`config.mk`:
```
export PLATFORM = ihp-sg13g2
export DESIGN_NAME = uart_tx_multi
export DESIGN_NICKNAME = d
export VERILOG_FILES = /design/src/rtl/uart_tx_multi.sv
export SDC_FILE = /design/constraint.sdc
export NUM_CORES = 1
export LEC_CHECK = 0
export BUFFER_PORTS_ARGS = -buffer_cell sg13g2_buf_2
export CAP_MARGIN = 20
export CORE_ASPECT_RATIO = 0.9
export CORE_UTILIZATION = 40
export CTS_CLUSTER_SIZE = 8
export DETAILED_ROUTE_END_ITERATION = 8
export REMOVE_ABC_BUFFERS = 1
export SKIP_LAST_GASP = 1
export SLEW_MARGIN = 15
export SYNTH_ARGS = -nofsm -noshare
export SYNTH_HDL_FRONTEND = slang
export SYNTH_SLANG_ARGS = --single-unit
export TNS_END_PERCENT = 30
```
`constraint.sdc`:
```
create_clock -name clk -period 1.64 [get_ports clk]
set_input_delay 0.328 -clock clk [delete_from_list [all_inputs] [get_ports clk]]
set_output_delay 0.328 -clock clk [all_outputs]
set_load 0.05 [all_outputs]
```
`src/rtl/uart_tx_multi.sv`:
```
// Multi-character UART transmitter: sends a NUM_BYTES-wide word as consecutive
// 8N1/8P1/8N2/8P2 characters, least significant byte first, with optional parity.
// Latency: the start bit begins on the edge that samples wr; o_done pulses
// NUM_BYTES*(10+PARITY_EN+STOP_BITS-1)*CLKS_PER_BIT clocks after that edge.
// Backpressure: wr is accepted only while idle (o_busy=0); writes during a frame are dropped.
//
// Ports:
//   clk     system clock, rising edge
//   rst_n   asynchronous active-low reset
//   i_data  parallel word, latched on an accepted write
//   wr      one-cycle write strobe
//   o_busy  high from the accept edge until the frame completes
//   o_done  one-cycle pulse on frame completion (same edge o_busy falls)
//   s_out   serial line, idles high
module uart_tx_multi #(
  parameter int CLKS_PER_BIT = 5,
  parameter int NUM_BYTES    = 2,
  parameter int PARITY_EN    = 0,
  parameter int PARITY_ODD   = 0,
  parameter int STOP_BITS    = 1
) (
  input  logic                   clk,
  input  logic                   rst_n,
  input  logic [8*NUM_BYTES-1:0] i_data,
  input  logic                   wr,
  output logic                   o_busy,
  output logic                   o_done,
  output logic                   s_out
);

  localparam int IDXW = (NUM_BYTES > 1) ? $clog2(NUM_BYTES) : 1;
  localparam logic [7:0]      CNT_LAST  = 8'(CLKS_PER_BIT - 1);
  localparam logic [2:0]      STOP_LAST = 3'(STOP_BITS - 1);
  localparam logic [IDXW-1:0] IDX_LAST  = IDXW'(NUM_BYTES - 1);

  typedef enum logic [2:0] {
    S_IDLE   = 3'd0,
    S_START  = 3'd1,
    S_DATA   = 3'd2,
    S_PARITY = 3'd3,
    S_STOP   = 3'd4
  } state_t;

  state_t                   state_q, state_d;
  logic [7:0]               clk_cnt_q, clk_cnt_d;
  logic [2:0]               bit_cnt_q, bit_cnt_d;
  logic [IDXW-1:0]          byte_idx_q, byte_idx_d;
  logic [8*NUM_BYTES-1:0]   shreg_q, shreg_d;
  logic                     s_out_q, s_out_d;
  logic                     busy_q, busy_d;
  logic                     done_q, done_d;

  logic [7:0] cur_byte;
  logic       bit_last;
  logic       parity_bit;

  // Byte currently on the wire; the latched word is never shifted, only indexed.
  always_comb begin
    cur_byte = 8'h00;
    for (int i = 0; i < NUM_BYTES; i++) begin
      if (byte_idx_q == IDXW'(i)) cur_byte = shreg_q[8*i +: 8];
    end
  end

  assign bit_last   = (clk_cnt_q == CNT_LAST);
  assign parity_bit = (^cur_byte) ^ (PARITY_ODD != 0);

  // State and counter registers
  always_ff @(posedge clk or negedge rst_n) begin
    if (!rst_n) begin
      state_q    <= S_IDLE;
      clk_cnt_q  <= 8'd0;
      bit_cnt_q  <= 3'd0;
      byte_idx_q <= '0;
      shreg_q    <= '0;
      s_out_q    <= 1'b1;
      busy_q     <= 1'b0;
      done_q     <= 1'b0;
    end else begin
      state_q    <= state_d;
      clk_cnt_q  <= clk_cnt_d;
      bit_cnt_q  <= bit_cnt_d;
      byte_idx_q <= byte_idx_d;
      shreg_q    <= shreg_d;
      s_out_q    <= s_out_d;
      busy_q     <= busy_d;
      done_q     <= done_d;
    end
  end

  // Next-state and counter logic. bit_cnt indexes data bits in DATA and
  // counts stop bits in STOP, so the clock counter never exceeds one bit time.
  always_comb begin
    state_d    = state_q;
    clk_cnt_d  = clk_cnt_q;
    bit_cnt_d  = bit_cnt_q;
    byte_idx_d = byte_idx_q;
    shreg_d    = shreg_q;
    if (state_q == S_IDLE) begin
      if (wr) begin
        state_d    = S_START;
        shreg_d    = i_data;
        byte_idx_d = '0;
        clk_cnt_d  = 8'd0;
        bit_cnt_d  = 3'd0;
      end
    end else if (!bit_last) begin
      clk_cnt_d = clk_cnt_q + 8'd1;
    end else begin
      clk_cnt_d = 8'd0;
      unique case (state_q)
        S_START: begin
          state_d   = S_DATA;
          bit_cnt_d = 3'd0;
        end
        S_DATA: begin
          if (bit_cnt_q == 3'd7) begin
            state_d   = (PARITY_EN != 0) ? S_PARITY : S_STOP;
            bit_cnt_d = 3'd0;
          end else begin
            bit_cnt_d = bit_cnt_q + 3'd1;
          end
        end
        S_PARITY: begin
          state_d   = S_STOP;
          bit_cnt_d = 3'd0;
        end
        S_STOP: begin
          if (bit_cnt_q == STOP_LAST) begin
            bit_cnt_d = 3'd0;
            if (byte_idx_q == IDX_LAST) begin
              state_d = S_IDLE;
            end else begin
              state_d    = S_START;
              byte_idx_d = byte_idx_q + IDXW'(1);
            end
          end else begin
            bit_cnt_d = bit_cnt_q + 3'd1;
          end
        end
        default: state_d = S_IDLE;
      endcase
    end
  end

  // Registered outputs are computed from the state being entered, so the
  // line changes on the same edge as the state transition.
  always_comb begin
    busy_d = (state_d != S_IDLE);
    done_d = (state_q == S_STOP) && (state_d == S_IDLE);
    unique case (state_d)
      S_START:  s_out_d = 1'b0;
      S_DATA:   s_out_d = cur_byte[bit_cnt_d];
      S_PARITY: s_out_d = parity_bit;
      default:  s_out_d = 1'b1;
    endcase
  end

  assign s_out  = s_out_q;
  assign o_busy = busy_q;
  assign o_done = done_q;

endmodule

```
==> impl_metrics.ini, run 1 <==
[outcome]
outcome = completed

[synth]
synth_top_area_cell = dfrbpq_1
synth_area_leaders = dfrbpq_1 49%, mux2_1 11%, mux4_1 5.6%
ys_types = 32
syn_inst = 174
yosysSeqAreaShare = 0.493
ys_warn_count = 1
netlist_area_um2 = 3380
syn_area_per_cell_um2 = 19.4
synth_top_cell_area_share = 0.493
synth-seq-cells = 34
synthFlopType = dfrbpq_1

[floorplan]
start_util = 0.421
fp.dieH_um = 122
taps = 0
ios = 22
rows = 22
coreArea_um2 = 8020
die_area_um2 = 16100
chipWidth_um = 132

[cts]
cts_buffer_depth = 2
cts_made_buffers = 9
cts_hold_buf = 0
cts_setup_buffers = 0
clk_pin_slew_ns = 0.04
h-tree-depth = 3
cts-resized-gates = 0
clock_sinks = 34
cts_tree = done
insertion_delay_ns = 0.22
root_buffer = buf_4

[place]
dp_hpwl_um = 3840
io_buffers = 21
gp_congestion = 0.486

[sta]
worst_pin_slew_ns = 0.269
timing_hold_violations_final = 0
min_period_ns = 1.49
rsz0062_at_grt = false
finalSetupViolCount = 0
drv_slew = 0
fin_tns_setup_ns = 0
whs_ns = 0.294
fin_crit_sh = 0.908
finClkSkew_ns = 0.00424
fmax_mhz = 671
slew_headroom = 0.893
drv_fanout = 0

[setup_path]
crit_type = reg2reg
cp_max_fo = 8
cp.arrival_ns = 1.58
crit_path_end_kind = flip-flop
start_kind = flip-flop
required_ns = 1.73

[global_routing]
grt_usage = 0.0487
antenna_found_initial = 0
grt_first_pass_wirelength_um = 8370
grt_pass1_vias = 1400
grt_overflow = 0
grt_max_degree = 9

[pwr]
power_leakage_nw = 286
finalPower_mw = 1.54
clockPowerShare = 0.264
sw_frac_of_total = 0.136
power_frac_seq = 0.717
powerDensity_nw_per_um2 = 410
switchingPower_mw = 0.209
combPwrFrac = 0.019
p_int_mw = 1.33
ir_worst_vdd_v = 0.00390

[route]
wl_per_cell_um = 23.8
drt-vias-per-instance = 6.13
ant_nets = 0
initialDrtViolationCount = 87
wirelength_um = 5130
vias = 1325
drtPass1Iterations = 4
drc_errors = 0

[finish]
syn2layout_area_growth_pct = 11.0
diodes = 0
fillerInstances = 468
multi_input_area_um2 = 1580
seqCellArea_um2 = 1670
nNetsFinal = 231
drive_gt1_frac = 0.176

[hold_path]
hp-class = in2reg

[run]
maxCapViolCount = 0
## power by group through the flow
| stage | sequential, mW | clock (mW) | combinational, mW |
|---|---|---|---|
| 6_report | 1.10 | 0.405 | 0.0287 |
| 5_1_grt | 1.10 | 0.451 | 0.0319 |
| 2_1_floorplan | 1.12 | 0 | 0.000804 |
| 4_1_cts | 1.10 | 0.420 | 0.0290 |
| 3_5_place_dp | 1.11 | 0 | 0.0288 |
| 3_3_place_gp | 1.11 | 0 | 0.0284 |
## path summary, 6_finish.rpt
check                             start      endpoint  slack, ns  cells after the start
max                          state_q[1]         s_out       0.15                      7
min                           i_data[1]    shreg_q[1]       0.29                      2
max reg2reg                  state_q[1]         s_out       0.15                      7
min reg2reg                clk_cnt_q[7]  clk_cnt_q[7]       0.32                      2
max in group asynchronous         rst_n        o_busy       0.94                      3
min in group asynchronous         rst_n    shreg_q[8]       0.32                      1
## cell type report
cell class                 count  share of cell area
multi-input combinational    125               0.423
sequential                    34               0.444
clock inverter                 6             0.00871
clock buffer                   9              0.0349
inverter                       7              0.0102
timing repair buffer          35              0.0794
## cells in the final DEF, fill, tap and decap left out, types with 2 or more instances in the layout
cell,count
a22oi_1,4
and2_1,3
nand2b_1,4
mux2_1,20
a21oi_1,4
nand4_1,2
nor2_1,10
mux4_1,5
inv_1,13
or2_1,3
o21ai_1,17
buf_2,24
nor3_1,3
and3_1,2
nor2b_1,3
nor4_2,2
xor2_1,2
xnor2_1,13
nand2_1,13
dfrbpq_1,34
nand3_1,6
nand3b_1,2
buf_4,9
buf_1,11
## per-stage QoR
| step | cells | utilization | setup WS [ns] | cell area [um2] |
|---|---|---|---|---|
| floorplan | 166 | - | 0.144 | 3290 |
| global placement | 201 | 0.447 | 0.185 | 3590 |
| detailed placement | 201 | 0.447 | 0.165 | 3590 |
| CTS | 216 | 0.467 | 0.148 | 3750 |
| global route | 216 | 0.467 | 0.0379 | 3750 |
| finish | 216 | 0.467 | 0.150 | 3750 |
## cell usage after synthesis, drive strengths merged, types with 2 or more instances
master  instances
nand4           2
and3            2
o21ai          17
inv             7
nor3            3
dfrbpq         34
mux2           21
or2             3
nand3           6
nor2           10
nand3b          2
nand2          14
xor2            2
a22oi           4
nand2b          4
and2            3
a21oi           5
nor2b           3
xnor2          13
nor4            3
buf             8
mux4            5
## metal layers
metal	up-vias	track usage	routed length, um
Metal2	580	0.127	2760
Metal3	21	0.0753	2280
Metal5	-	0	0
Metal4	0	0.000615	89
Metal1	724	-	-
## worst max-delay path: stages, from the launching register on
cell      delay [ns]
dfrbpq_1        0.24
or2_1           0.16
nor2_1          0.18
a22oi_1         0.15
a21oi_2         0.17
mux4_1          0.17
mux4_1          0.20
o21ai_1         0.09
## registers in the layout, summed over array words and instances, names as in the netlist
| signal | count |
|---|---|
| shreg_q | 16 |
| byte_idx_q | 1 |
| clk_cnt_q | 8 |
| o_done | 1 |
| bit_cnt_q | 3 |
| s_out | 1 |
| o_busy | 1 |
| state_q | 3 |
## cell families after synthesis
family                    after synthesis  share of synthesized area
AOI/OAI and AO/OA                      28                     0.0816
xor gates and xnor gates               15                     0.0644
and+or+nand+nor                        56                      0.153
muxes                                  26                      0.170
DFF                                    34                      0.493
buffers and inverters                  15                     0.0381
Note: power is estimated with default switching activity, not from simulation.
==> inputs of run 2 (changes only) <==
- CORE_UTILIZATION: 40 -> 58
- PLACE_DENSITY: unset -> 0.81
- TNS_END_PERCENT: 30 -> 10
==> impl_metrics.ini, run 2 (synthesis results as in run 1) <==
[outcome]
outcome = completed

[setup_path]
required_ns = 1.73
r2r_setup_slack_ns = 0.15
crit_path_end_kind = flip-flop
critPathCapture = s_out
startpoint = clk_cnt_q[5]
cp_max_fo = 6
crit_type = reg2reg
start_kind = flip-flop
cp.arrival_ns = 1.58
crit-reg2reg-capture = s_out
rr_worst_depth = 7
rr_startpoint = clk_cnt_q[5]

[cts]
clk_pin_slew_ns = 0.04
insertion_delay_ns = 0.22
root_buffer = buf_4
cts_hold_buf = 0
clock_sinks = 34
cts_tree = done
cts_buffer_depth = 2
cts_made_buffers = 9
cts-resized-gates = 0
h-tree-depth = 3
cts_setup_buffers = 0

[route]
wl_metal2_um = 2680
drtPass1Iterations = 4
wl_per_cell_um = 23.7
dr_wl_metal3_um = 2310
vias = 1371
drt-vias-per-instance = 6.38
wl_metal4_um = 107
initialDrtViolationCount = 105
drc_errors = 0
ant_nets = 0
wirelength_um = 5100

[place]
dp.cells = 200
preCtsSetupSlack_ns = 0.178
dp_hpwl_um = 3970
gp_congestion = 0.519
placed_cell_area_um2 = 3570
io_buffers = 21

[global_routing]
use_metal4 = 0
grt_pass1_vias = 1468
grt_overflow = 0
grtUsagemetal3 = 0.0980
grt_max_degree = 9
grt_first_pass_wirelength_um = 8730
antenna_found_initial = 0
busiest_layer = Metal2
grt_usage = 0.0637
globalRoutemetal2Util = 0.169

[pwr]
power_leakage_nw = 130
finalPower_mw = 1.54
powerDensity_nw_per_um2 = 412
ir_worst_vdd_v = 0.00245

[finish]
drive_gt1_frac = 0.167
final_area_um2 = 3740
nNetsFinal = 230
final_cell_count_no_fill = 215
syn2layout_area_growth_pct = 10.6
regMostFlops = shreg_q
fin_util = 0.685
fillerInstances = 246
final_common_cell = dfrbpq_1
reg_top3 = shreg_q x16, clk_cnt_q x8
final_cell_mix = 34 x dfrbpq_1, 22 x buf_2, 20 x mux2_1
diodes = 0
largest_reg_flops = 16

[sta]
setup_ws_ns = 0.155
worst_pin_slew_ns = 0.295
finalSetupViolCount = 0
whs_ns = 0.295
min_period_ns = 1.49
fin_tns_setup_ns = 0
slew_headroom = 0.882
fin_crit_sh = 0.906
fmax_mhz = 673
drv_fanout = 0
finClkSkew_ns = 0.00496
rsz0062_at_grt = false
drv_slew = 0
timing_hold_violations_final = 0

[floorplan]
rows = 18
die_area_um2 = 12400
ios = 22
start_util = 0.619
taps = 0
coreArea_um2 = 5450
fp.dieH_um = 107
chipWidth_um = 115

[hold_path]
hp-class = in2reg

[run]
maxCapViolCount = 0
run 2: changes by cell type in the layout (fill, tap and decap cells not counted):
cell	before	now
buf_1	11	12
buf_2	24	22
run 2: layout make-up:
cell class	count	area, um2	area share
Sequential cell	34	1670	0.446
Multi-Input combinational cell	125	1580	0.424
Timing Repair Buffer	34	287	0.0767
Clock buffer	9	131	0.0350
Inverter	7	38.1	0.0102
Clock inverter	6	32.7	0.00874
run 2: report_power, final:
group	internal, mW	switching, mW
Clock	0.212	0.198
Sequential	1.10	0
Combinational	0.0133	0.0151
Total	1.33	0.213
run 2: layer usage:
| layer | vias to the layer above | part of all wire |
|---|---|---|
| Metal3 | 26 | 0.45 |
| Metal5 | - | 0 |
| Metal4 | 0 | 0.021 |
| Metal1 | 723 | - |
| Metal2 | 622 | 0.53 |
run 2: critical path, cell delays in order (launching register included):
cell and delay [ns]:
dfrbpq_1 0.21, nor4_2 0.17, and3_1 0.23, a22oi_1 0.12
a21oi_2 0.17, mux4_1 0.17, mux4_1 0.20, o21ai_1 0.09
run 2: worst min path at each step:
stage	startpoint	end	slack (ns)	depth (start not counted)
floorplan	clk_cnt_q[7]	clk_cnt_q[7]	0.29	2
global placement	byte_idx_q	byte_idx_q	0.31	2
detailed placement	clk_cnt_q[7]	clk_cnt_q[7]	0.31	2
CTS	i_data[4]	shreg_q[4]	0.29	2
global route	i_data[7]	shreg_q[7]	0.28	2
finish	i_data[4]	shreg_q[4]	0.30	2
==> inputs of run 3 (changes only) <==
- GPL_TIMING_DRIVEN: unset -> 0
==> impl_metrics.ini, run 3 (synthesis results as in run 1) <==
[setup_path]
cp_max_fo = 8
crit_type = reg2reg
cp_common_cell = mux4_1
crit_path_end_kind = flip-flop
r2r_setup_slack_ns = 0.12
start_kind = flip-flop
path_cells = or2_1 -> nor2_1 -> buf_4 -> a22oi_1 -> a21oi_2 -> mux4_1 -> mux4_1 -> o21ai_1
cp_slowest_cell = dfrbpq_1
slowest_delay_ns = 0.25
cp.arrival_ns = 1.61
required_ns = 1.73

[sta]
fin_tns_setup_ns = 0
slew_headroom = 0.905
worst_pin_slew_ns = 0.239
finalSetupViolCount = 0
finClkSkew_ns = 0.00507
whs_ns = 0.295
drv_fanout = 0
fmax_mhz = 659
rsz0062_at_grt = false
drv_slew = 0
timing_hold_violations_final = 0
fin_crit_sh = 0.926
min_period_ns = 1.52

[floorplan]
die_area_um2 = 12400
coreArea_um2 = 5450
fp.dieH_um = 107
taps = 0
ios = 22
rows = 18
chipWidth_um = 115
start_util = 0.619

[finish]
largest_reg_flops = 16
regMostFlops = shreg_q
final_common_cell = dfrbpq_1
reg_top3 = shreg_q x16, clk_cnt_q x8
syn2layout_area_growth_pct = 12.2
fillerInstances = 257
seqCellArea_um2 = 1670
diodes = 0
final_area_um2 = 3790
drive_gt1_frac = 0.177
fin_util = 0.695
multi_input_area_um2 = 1590
nNetsFinal = 235
final_cell_mix = 34 x dfrbpq_1, 21 x buf_2, 20 x mux2_1

[global_routing]
grt_usage = 0.0673
grt_overflow = 0
grt_first_pass_wirelength_um = 9210
grt_max_degree = 9
antenna_found_initial = 0
grt_pass1_vias = 1501

[route]
vias = 1449
drt-vias-per-instance = 6.59
wl_per_cell_um = 25.0
drc_errors = 0
drtPass1Iterations = 4
wl_metal2_um = 3030
ant_nets = 0
initialDrtViolationCount = 144
wl_metal4_um = 146
wirelength_um = 5490
dr_wl_metal3_um = 2310

[cts]
cts_buffer_depth = 2
cts_hold_buf = 0
clk_pin_slew_ns = 0.04
h-tree-depth = 3
root_buffer = buf_4
insertion_delay_ns = 0.22
cts_made_buffers = 9
clock_sinks = 34
cts_tree = done

[pwr]
powerDensity_nw_per_um2 = 406
power_leakage_nw = 125
ir_worst_vdd_v = 0.00364

[place]
io_buffers = 21
gp_congestion = 0.510
placed_cell_area_um2 = 3570
dp_hpwl_um = 4210

[hold_path]
hp-class = in2reg

[outcome]
outcome = completed

[run]
maxCapViolCount = 0
## run 3: cell types whose count changed in the layout (fill, tap and decap cells not counted)
cell    change
buf_1       +4
buf_4       +2
buf_2       -1
inv_1       -1
inv_2       +1
nor2_1      -1
nor2_2      +1
## run 3: final cells by class
type / count / share of cell area
clock buffers: 9 / 0.0344
multi-input cells: 125 / 0.419
flip-flops and latches: 34 / 0.439
repair buffers: 39 / 0.0885
inverters: 7 / 0.0105
clock inverters: 6 / 0.00861
## run 3: power breakdown
| group | internal, mW | total [mW] | switching, mW |
|---|---|---|---|
| sequential | 1.10 | 1.10 | 0 |
| clock | 0.212 | 0.410 | 0.199 |
| combinational | 0.0132 | 0.0287 | 0.0155 |
| total | 1.33 | 1.54 | 0.214 |
## run 3: final timing paths
check	depth (start not counted)	end	startpoint
hold reg to reg	2	clk_cnt_q[7]	clk_cnt_q[7]
min in group asynchronous	2	clk_cnt_q[7]	rst_n
max in group asynchronous	3	o_busy	rst_n
setup reg to reg	8	s_out	state_q[1]
setup / recovery	8	s_out	state_q[1]
hold / removal	2	shreg_q[1]	i_data[1]
## run 3: timing repair
item,in CTS,in global routing
setup buffers,0,5
endpoints found under the setup margin,0,2
resized for setup,0,4
## run 3: worst max-delay path: cells and delay by family (launching register included)
kind,cells,cell delay [ns]
buf+inv,1,0.15
compound gates,3,0.35
mux,2,0.38
simple gates,2,0.26
flops,1,0.25
## run 3: stage by stage
stage / total power, mW / worst slack (ns) / std cells
4_1_cts: 1.55 / 0.00193 / 215
2_1_floorplan: 1.12 / 0.144 / 166
6_report: 1.54 / 0.122 / 220
3_5_place_dp: 1.14 / 0.0155 / 200
3_3_place_gp: 1.14 / -0.134 / 187
5_1_grt: 1.59 / 0.00351 / 220
## run 3: routing by layer
metal	GRT usage	up-vias	part of all wire
Metal5	0	-	0
Metal1	-	732	-
Metal2	0.189	674	0.55
Metal3	0.0954	43	0.42
Metal4	0.00122	0	0.027
